--- src/rtl/crc_stream_engine.sv ---
// Streaming CRC engine: accepts words on valid/ready, folds BPC bits per cycle MSB-first,
// and emits the finalised CRC plus a residue-match flag when the frame's last word completes.
module crc_stream_engine #(
  parameter int              CRC_W   = 8,
  parameter logic [CRC_W-1:0] POLY    = CRC_W'('h07),
  parameter logic [CRC_W-1:0] INIT    = '0,
  parameter logic [CRC_W-1:0] XOR_OUT = '0,
  parameter logic [CRC_W-1:0] RESIDUE = '0,
  parameter int              DATA_W  = 8,
  parameter int              BPC     = 1
) (
  input  logic              clk,
  input  logic              rst,
  input  logic              clr,
  input  logic              in_valid,
  output logic              in_ready,
  input  logic [DATA_W-1:0] in_data,
  input  logic              in_last,
  output logic [CRC_W-1:0]  crc_out,
  output logic              crc_valid,
  output logic              match,
  output logic              busy
);

  localparam int K     = DATA_W / BPC;
  localparam int CNT_W = (K > 1) ? $clog2(K) : 1;

  generate
    if (CRC_W < 2 || CRC_W > 32 || BPC < 1 || (DATA_W % BPC) != 0) begin : g_param_check
      $fatal(1, "crc_stream_engine: CRC_W must be 2..32 and BPC must divide DATA_W");
    end
  endgenerate

  typedef enum logic [1:0] {IDLE, SHIFT, DONE} state_t;

  state_t             state_reg, state_next;
  logic [CRC_W-1:0]   crc_reg, crc_next, crc_fold;
  logic [DATA_W-1:0]  data_reg, data_next;
  logic               last_reg, last_next;
  logic [CNT_W-1:0]   cnt_reg, cnt_next;
  logic               partial_reg, partial_next;
  logic [CRC_W-1:0]   crc_out_reg, crc_out_next;
  logic               match_reg, match_next;
  logic               valid_reg, valid_next;
  logic               fold_bit;

  // Fold the top BPC data bits into the register, one polynomial step per bit.
  always_comb begin
    crc_fold = crc_reg;
    fold_bit = 1'b0;
    for (int b = 0; b < BPC; b++) begin
      fold_bit = crc_fold[CRC_W-1] ^ data_reg[DATA_W-1-b];
      crc_fold = {crc_fold[CRC_W-2:0], 1'b0} ^ (fold_bit ? POLY : '0);
    end
  end

  always_comb begin
    state_next   = state_reg;
    crc_next     = crc_reg;
    data_next    = data_reg;
    last_next    = last_reg;
    cnt_next     = cnt_reg;
    partial_next = partial_reg;
    crc_out_next = crc_out_reg;
    match_next   = match_reg;
    valid_next   = 1'b0;
    if (clr) begin
      // Abort wins over any handshake or finalisation in this cycle.
      state_next   = IDLE;
      crc_next     = INIT;
      partial_next = 1'b0;
      cnt_next     = '0;
    end else begin
      case (state_reg)
        IDLE: begin
          if (in_valid) begin
            data_next    = in_data;
            last_next    = in_last;
            cnt_next     = '0;
            partial_next = 1'b1;
            state_next   = SHIFT;
          end
        end
        SHIFT: begin
          crc_next  = crc_fold;
          data_next = data_reg << BPC;
          cnt_next  = cnt_reg + 1'b1;
          if (cnt_reg == CNT_W'(K - 1)) begin
            state_next = last_reg ? DONE : IDLE;
          end
        end
        DONE: begin
          crc_out_next = crc_reg ^ XOR_OUT;
          match_next   = (crc_reg == RESIDUE);
          valid_next   = 1'b1;
          crc_next     = INIT;
          partial_next = 1'b0;
          state_next   = IDLE;
        end
        default: state_next = IDLE;
      endcase
    end
  end

  always_ff @(posedge clk) begin
    if (rst) begin
      state_reg   <= IDLE;
      crc_reg     <= INIT;
      data_reg    <= '0;
      last_reg    <= 1'b0;
      cnt_reg     <= '0;
      partial_reg <= 1'b0;
      crc_out_reg <= '0;
      match_reg   <= 1'b0;
      valid_reg   <= 1'b0;
    end else begin
      state_reg   <= state_next;
      crc_reg     <= crc_next;
      data_reg    <= data_next;
      last_reg    <= last_next;
      cnt_reg     <= cnt_next;
      partial_reg <= partial_next;
      crc_out_reg <= crc_out_next;
      match_reg   <= match_next;
      valid_reg   <= valid_next;
    end
  end

  assign in_ready  = (state_reg == IDLE);
  assign crc_out   = crc_out_reg;
  assign crc_valid = valid_reg;
  assign match     = match_reg;
  assign busy      = (state_reg != IDLE) || partial_reg;

endmodule

--- config.mk ---
export PLATFORM = asap7
export DESIGN_NAME = crc_stream_engine
export DESIGN_NICKNAME = d
export VERILOG_FILES = /design/src/rtl/crc_stream_engine.sv
export SDC_FILE = /design/constraint.sdc
export NUM_CORES = 1
export LEC_CHECK = 0
export BUFFER_PORTS_ARGS = -buffer_cell BUFx2_ASAP7_75t_R
export CORE_ASPECT_RATIO = 0.7
export CORE_MARGIN = 1
export CORE_UTILIZATION = 38
export CORNER = WC
export DETAILED_ROUTE_END_ITERATION = 6
export MAX_ROUTING_LAYER = M5
export PLACE_DENSITY = 0.59
export SETUP_SLACK_MARGIN = 30.0
export SKIP_CTS_REPAIR_TIMING = 1
export SYNTH_ARGS = -nofsm -noshare
export SYNTH_HDL_FRONTEND = slang
export SYNTH_SLANG_ARGS = --single-unit
--- constraint.sdc ---
# times in ps, capacitances in fF
create_clock -name clk -period 550 [get_ports clk]
set_input_delay 55 -clock clk [delete_from_list [all_inputs] [get_ports clk]]
set_output_delay 55 -clock clk [all_outputs]
set_load 3 [all_outputs]
==> impl_metrics.toml, run 1 <==
[routing]
viasPerCell = 5.878
routedWlPerCell_um = 1.462
num_vias = 1399
drc = 0
ant_nets = 0
drt-total-wl_um = 348
drtPass1Iterations = 3
drt_iter0_drc = 62

[global_route]
top_usage_layer = "M2"
grt_pass1_wl_um = 593
use_m2_pct = 12.50
grt_pass1_vias = 1300
grtUsagem4_pct = 2.130
grt-ovfl-total = 0
m3_usage_pct = 6.790
grt_max_degree = 20
grt_util_all_layers_pct = 6.015

[critical_path]
cp_max_fo = 13
path_class = "reg -> out"
cp.required_ps = 495
startpoint_type = "flip-flop"
worstPathArrival_ps = 333
worstSetupEndpointType = "primary output"

[synthesis]
synthCells = 185
ys_seq_area_share_pct = 40.72
synth_top_cell_by_area = "DFFHQNx1"
syn-num-nets = 198
yosysWarnings = 1
syn_area_um2 = 23.63
synth-seq-cells = 33
synth_area_leaders = "DFFHQNx1 41%, OA211x2 9.4%, NAND2x1 5.9%, BUFx2 5.9%, OAI22x1 4.9%"
avgSynthCellArea_um2 = 0.1278
synth.top_cell.area_share_pct = 40.72
synth_cell_type_count = 26

[job]
maxCapViolCount = 0

[layout]
drive_gt1_share_pct = 38.42
regArea_um2 = 9.623
fillerInstances = 296
fin_area_um2 = 24.86
nets = 202
multiInputGateArea_um2 = 10.03
synthToLayoutAreaGrowth_pct = 5.183
antenna-diode-count = 0

[floorplanning]
fp-row-count = 24
die_h_um = 8.598
io-pin-count = 25
die_w_um = 11.43
initial_core_util_pct = 38.82
core_um2 = 60.89
die_area_um2 = 98.24

[sta]
rsz0062_at_grt = "false"
post-route-period-util_pct = 70.63
final_max_slew_viol_count = 0
fmax_mhz = 2574
hold_viol = 0
finalSetupTns_ps = 0
skew_ps = 7.864
min_period_ps = 388.5
setup_viol = 0
relSlewSlack_pct = 46.29
worst_pin_slew_ps = 171.9

[power_and_ir_drop]
ir_worst_vdd_mv = 0.8704
p_leak_nw = 308.4
powerDensity_nw_per_um2 = 4009

[outcome]
status = "finished, final reports clean"

[placed_design]
io_buffers = 24
dp_hpwl_um = 251.5
place_congestion = 0.5279
place_area_um2 = 24.23

[clock_network]
cts.reportedPaths.clkPinSlew_ps = 45
cts_tree = "built"
cts-root-buf = "BUFx2"
cts_made_buffers = 5
cts.path.max_buffers = 2
cts.sinks = 33
cts.htree.levels = 2
clk_latency_ps = 76

[worst_hold_path]
hold_path_class = "in -> reg"
cell usage after synthesis, drive strengths merged:
library cell / count
INV: 28
OAI21: 2
NOR2: 3
AND2: 6
OR4: 1
OA21: 4
AO211: 1
BUF: 29
OA211: 19
XNOR2: 3
DFFHQN: 33
AO21: 8
AND3: 11
OR2: 2
OR3: 5
AOI21: 1
XOR2: 1
NAND2: 17
AND4: 3
OAI22: 8
power breakdown:
part | internal (W) | total [W] | switching (W)
clock network | 0.0000118 | 0.0000304 | 0.0000186
registers | 0.0000572 | 0.0000584 | 0.00000113
logic | 0.00000547 | 0.0000109 | 0.00000521
critical path, cell delays in order (launching register included):
cell and delay [ps]:
DFFHQNx1 93, BUFx2 66, AND3x1 50, INVx1 13, BUFx2 35
cells by family after synthesis:
kind of cell | share of synthesized area, %
buf+inv | 16.84
simple gates | 18.26
compound gates | 21.47
flops | 40.72
xor+xnor | 2.714
layout make-up:
cell class,instances,share of cell area (%)
Inverter,28,5.161
Clock buffer,7,2.229
Clock inverter,1,0.2933
Tap cell,48,5.630
Multi-Input combinational cell,95,40.35
Sequential cell,33,38.71
Timing Repair Buffer,26,7.625
routing by layer:
metal	up-vias	routed length, um
M2	721	176
M1	600	-
M5	0	12
M3	57	135
M7	-	0
M4	21	24
M6	0	0
cells in the final DEF, fill, tap and decap left out, types with 2 or more instances in the layout:
cell type  instances
DFFHQNx1          33
BUFx2             32
INVx1             26
OA211x2           19
NAND2x1           16
AND3x1            11
AO21x1             8
OAI22x1            8
AND2x2             6
OR3x1              5
OA21x2             4
NOR2x1             3
AND4x1             3
XNOR2x2            3
OAI21x1            2
OR2x2              2
per-stage QoR:
step | instances | util [%] | total power [W] | hold WS [ps] | setup slack (ps)
global placement | 230 | 39.80 | 0.00007172 | 94.53 | 168.1
floorplan | 185 | - | 0.00007180 | 79.76 | 209.4
detailed placement | 230 | 39.80 | 0.00007165 | 92.88 | 165.4
finish | 238 | 40.83 | 0.00009965 | 24.53 | 161.5
global route | 238 | 40.83 | 0.0001026 | 17.89 | 137.3
CTS | 238 | 40.83 | 0.0001003 | 22.04 | 156.3
final timing paths:
check,slack (ps),start,to,depth (start not counted)
worst max-delay path,162,state_reg[1],busy,4
worst min-delay path,25,in_last,last_reg,2
worst max register to register,164,state_reg[0],crc_out[7],4
worst min register to register,85,crc_reg[4],crc_reg[5],1
Note: power is estimated with default switching activity, not from simulation.
==> run 2: changes to the inputs <==
==> constraint.sdc (replaced) <==
# times in ps, capacitances in fF
create_clock -name clk -period 360 [get_ports clk]
set_input_delay 36 -clock clk [delete_from_list [all_inputs] [get_ports clk]]
set_output_delay 36 -clock clk [all_outputs]
set_load 3 [all_outputs]
==> run 2 against run 1 <==
Effect of this change:
- count of clock-buffer cells in the layout shrank 1
- sequential power grew 52%
- die area is the same
- total power grew 60%
- sequential share of layout area shrank 1.8 points
- critical path type unchanged
- first-iteration DRC count shrank 29%
- worst setup slack lost 130 ps
- flip-flop and latch count is the same
- hold slack lost 17 ps
- largest cell class unchanged
- critical path depth shrank 1
- highest routed layer unchanged
- global-route usage grew 0.34 points
- clock power grew 71%
==> impl_metrics.toml, run 2 (synthesis gave the netlist of run 1 again) <==
[floorplanning]
initial_core_util_pct = 38.82
die_w_um = 11.43
core_um2 = 60.89
fp-row-count = 24
io-pin-count = 25
die_h_um = 8.598
die_area_um2 = 98.24

[worst_hold_path]
min_from = "rst"
hold_path_class = "in -> reg"

[power_and_ir_drop]
p_leak_nw = 343.1
clock_power_share_pct = 32.6
power_frac_comb_pct = 11.4
p_int_w = 0.0001190
seqPwrFrac_pct = 55.9
powerDensity_nw_per_um2 = 6102
power_switching_w = 0.00003990
power.share.switching_pct = 25.06
ir_worst_vdd_mv = 1.617

[clock_network]
cts.reportedPaths.clkPinSlew_ps = 48
cts.htree.levels = 2
cts.sinks = 33
cts_tree = "built"
clk_latency_ps = 79
cts_made_buffers = 5
cts-root-buf = "BUFx2"
cts.path.max_buffers = 2

[routing]
drt-total-wl_um = 365
wl_m3_um = 155
drc = 0
drt_iter0_drc = 44
wl_m4_um = 19
routedWlPerCell_um = 1.472
wl_m2_um = 168
drtPass1Iterations = 3
ant_nets = 0
top_layer = "M5"
viasPerCell = 6.012
num_vias = 1491

[sta]
relSlewSlack_pct = 47.59
worst_pin_slew_ps = 167.7
skew_ps = 8.558
hold_ws_ps = 7.284
fmax_mhz = 3055
final_max_slew_viol_count = 0
post-route-period-util_pct = 90.92
finalSetupTns_ps = 0
setup_viol = 0
hold_viol = 0
rsz0062_at_grt = "true"
min_period_ps = 327.3

[layout]
fin_area_um2 = 26.10
multiInputGateArea_um2 = 10.13
antenna-diode-count = 0
drive_gt1_share_pct = 42.00
final_cell_mix = "33 x BUFx2, 33 x DFFHQNx1, 26 x INVx1"
regArea_um2 = 9.623
fillerInstances = 308
synthToLayoutAreaGrowth_pct = 10.43
nets = 212

[global_route]
grt_pass1_wl_um = 627
grt_util_all_layers_pct = 6.359
grt-ovfl-total = 0
grt_pass1_vias = 1399
grt_max_degree = 20

[critical_path]
critPathBufInv = 2
reg2reg_slack_ps = 37
worstPathArrival_ps = 291
crit_start = "state_reg[0]"
slowest_stage = "DFFHQNx1"
cp_max_fo = 6
worstSetupEndpointType = "primary output"
path_class = "reg -> out"
cp.required_ps = 324
slowest_delay_ps = 121
r2r_start = "state_reg[0]"
cp_cell_sequence = "AND3x1 -> INVx1 -> BUFx3"
startpoint_type = "flip-flop"
cp_top_family = "flip-flops"

[placed_design]
io_buffers = 24
dp_hpwl_um = 271.6
place_congestion = 0.5078
place_area_um2 = 24.83

[outcome]
status = "finished, final reports clean"

[job]
maxCapViolCount = 0
-- run 2: metal layers --
layer | GRT usage, % | up-vias
M4 | 1.608 | 25
M5 | 2.996 | 0
M3 | 8.135 | 66
M7 | - | -
M6 | - | 0
M1 | - | 620
M2 | 11.46 | 780
-- run 2: tightest hold or removal path: cells and delay by family --
| family | cells | cell delay, ps |
|---|---|---|
| buf+inv | 1 | 23 |
| simple gates | 1 | 36 |
| compound gates | 1 | 15 |
-- run 2: worst paths after layout --
| kind | end | cells after the start |
|---|---|---|
| max | busy | 3 |
| min | cnt_reg[1] | 3 |
| max reg2reg | crc_reg[3] | 4 |
| min reg2reg | crc_reg[6] | 1 |
-- run 2: per-stage QoR --
stage | power (W) | util, % | instances | setup slack (ps)
floorplan | 0.0001095 | - | 185 | 23.81
CTS | 0.0001595 | 41.95 | 245 | 21.98
finish | 0.0001593 | 42.86 | 248 | 32.67
global placement | 0.0001101 | 40.78 | 237 | 35.72
detailed placement | 0.0001100 | 40.78 | 237 | 32.96
global route | 0.0001644 | 42.86 | 248 | 17.77
-- run 2: final cells by class --
cell class / count / area share, %
multi-input combinational: 95 / 38.83
sequential: 33 / 36.87
timing repair buffer: 36 / 11.28
tap: 48 / 5.363
inverter: 28 / 4.916
clock buffer: 6 / 2.179
clock inverter: 2 / 0.5587
-- run 2: power by group through the flow --
stage	Sequential [W]	Combinational [W]	Clock, W
floorplan	0.0000924	0.0000172	0
global placement	0.0000928	0.0000173	0
detailed placement	0.0000928	0.0000173	0
CTS	0.0000891	0.0000174	0.0000531
global route	0.0000892	0.0000191	0.0000560
finish	0.0000890	0.0000182	0.0000520
==> run 3: changes to the inputs <==
==> constraint.sdc (replaced) <==
# times in ps, capacitances in fF
create_clock -name clk -period 360 [get_ports clk]
set_input_delay 54 -clock clk [delete_from_list [all_inputs] [get_ports clk]]
set_output_delay 54 -clock clk [all_outputs]
set_load 3 [all_outputs]
==> run 3 against run 2 <==
Effect of this change:
- global-route usage unchanged
- sequential share of layout area grew 0.31 points
- sequential power about the same
- non-clock buffer count down 2
- first-iteration DRC count decreased by 27%
- core utilization fell by 0.36 points
- flip-flop and latch count stayed put
- worst setup slack worse by 18 ps
- clock power is essentially flat
- routed wire length rose by 0.55%
- total power fell by 0.21%
- register-to-register slack got worse by 14 ps
- largest power group unchanged
==> impl_metrics.toml, run 3 (synthesis gave the netlist of run 1 again) <==
[critical_path]
endpoint = "busy"
cp.required_ps = 306
slowest_stage = "DFFHQNx1"
cp_max_fo = 6
cp_cell_sequence = "AND3x1 -> INVx1 -> BUFx3"
crit_cells = 3
r2r-end = "crc_reg[3]"
r2r_start = "state_reg[0]"
reg2reg_slack_ps = 23
path_class = "reg -> out"
crit_start = "state_reg[0]"
startpoint_type = "flip-flop"
worstPathArrival_ps = 292
r2r_cells = 4
cp_top_family = "flip-flops"
critPathBufInv = 2
worstSetupEndpointType = "primary output"
slowest_delay_ps = 121

[job]
maxCapViolCount = 0

[clock_network]
cts-root-buf = "BUFx2"
cts.htree.levels = 2
cts.reportedPaths.clkPinSlew_ps = 49
cts_tree = "built"
cts.path.max_buffers = 2
clk_latency_ps = 79
cts_made_buffers = 5
cts.sinks = 33

[routing]
wl_m4_um = 18
drtPass1Iterations = 3
ant_nets = 0
wl_m2_um = 167
drt-total-wl_um = 367
viasPerCell = 6.045
drt_iter0_drc = 32
num_vias = 1487
drc = 0
routedWlPerCell_um = 1.492
wl_m3_um = 158
top_layer = "M5"

[sta]
worst_pin_slew_ps = 170.1
fmax_mhz = 2894
post-route-period-util_pct = 95.99
skew_ps = 8.532
final_max_slew_viol_count = 0
hold_viol = 0
finalSetupTns_ps = 0
rsz0062_at_grt = "true"
setup_viol = 0
relSlewSlack_pct = 46.84
min_period_ps = 345.6

[floorplanning]
die_h_um = 8.598
die_area_um2 = 98.24
die_w_um = 11.43
core_um2 = 60.89
initial_core_util_pct = 38.82
io-pin-count = 25
fp-row-count = 24

[placed_design]
place_congestion = 0.5078
dp_hpwl_um = 271.6
io_buffers = 24

[layout]
drive_gt1_share_pct = 41.41
final_common_cell = "DFFHQNx1"
final_util_pct = 42.50
antenna-diode-count = 0
nets = 210
synthToLayoutAreaGrowth_pct = 9.501
final_cell_mix = "33 x DFFHQNx1, 32 x BUFx2, 26 x INVx1"

[global_route]
grt-ovfl-total = 0
grt_pass1_vias = 1399
grt_pass1_wl_um = 627
grt_max_degree = 20
grt_util_all_layers_pct = 6.359

[outcome]
status = "finished, final reports clean"

[power_and_ir_drop]
p_leak_nw = 340.0
powerDensity_nw_per_um2 = 6141
ir_worst_vdd_mv = 1.571

[worst_hold_path]
hold_path_class = "in -> reg"
min_from = "in_last"
==> run 3: layer usage <==
metal	global-route usage, %	up-vias
M7	-	-
M6	-	0
M5	2.996	0
M4	1.608	25
M3	8.135	57
M2	11.46	789
M1	-	616
==> run 3: layout make-up <==
| type | instances | area [um^2] |
|---|---|---|
| repair buffers | 34 | 2.814 |
| fillers | 314 | 35.01 |
| clock inverters | 2 | 0.1458 |
| clock buffers | 6 | 0.5686 |
| well taps | 48 | 1.400 |
| multi-input cells | 95 | 10.05 |
| inverters | 28 | 1.283 |
| flip-flops and latches | 33 | 9.623 |
==> run 3: worst min path at each step <==
| stage | endpoint | slack [ps] | depth (start not counted) |
|---|---|---|---|
| finish | last_reg | 20 | 2 |
| global route | last_reg | 14 | 2 |
| CTS | last_reg | 19 | 2 |
| detailed placement | state_reg[1] | 92 | 2 |
| global placement | state_reg[1] | 94 | 2 |
| floorplan | cnt_reg[1] | 79 | 2 |
==> run 3: where the power goes <==
| part | internal [W] | switching (W) | leakage, nW | total (W) |
|---|---|---|---|---|
| clock network | 0.0000221 | 0.0000301 | 11.1 | 0.0000522 |
| logic | 0.00000915 | 0.00000827 | 244 | 0.0000177 |
| registers | 0.0000873 | 0.00000164 | 85.3 | 0.0000890 |
| total | 0.000119 | 0.0000400 | 340 | 0.000159 |
==> run 3: stage by stage <==
stage	cell area [um^2]	setup WS (ps)	instances	hold WS (ps)	total power (W)
global route	25.88	0.5375	246	13.80	0.0001638
floorplan	23.85	23.81	185	78.76	0.0001095
CTS	25.54	5.677	245	19.45	0.0001595
finish	25.88	14.43	246	19.99	0.0001589
global placement	24.83	35.72	237	93.95	0.0001101
detailed placement	24.83	32.96	237	92.40	0.0001100
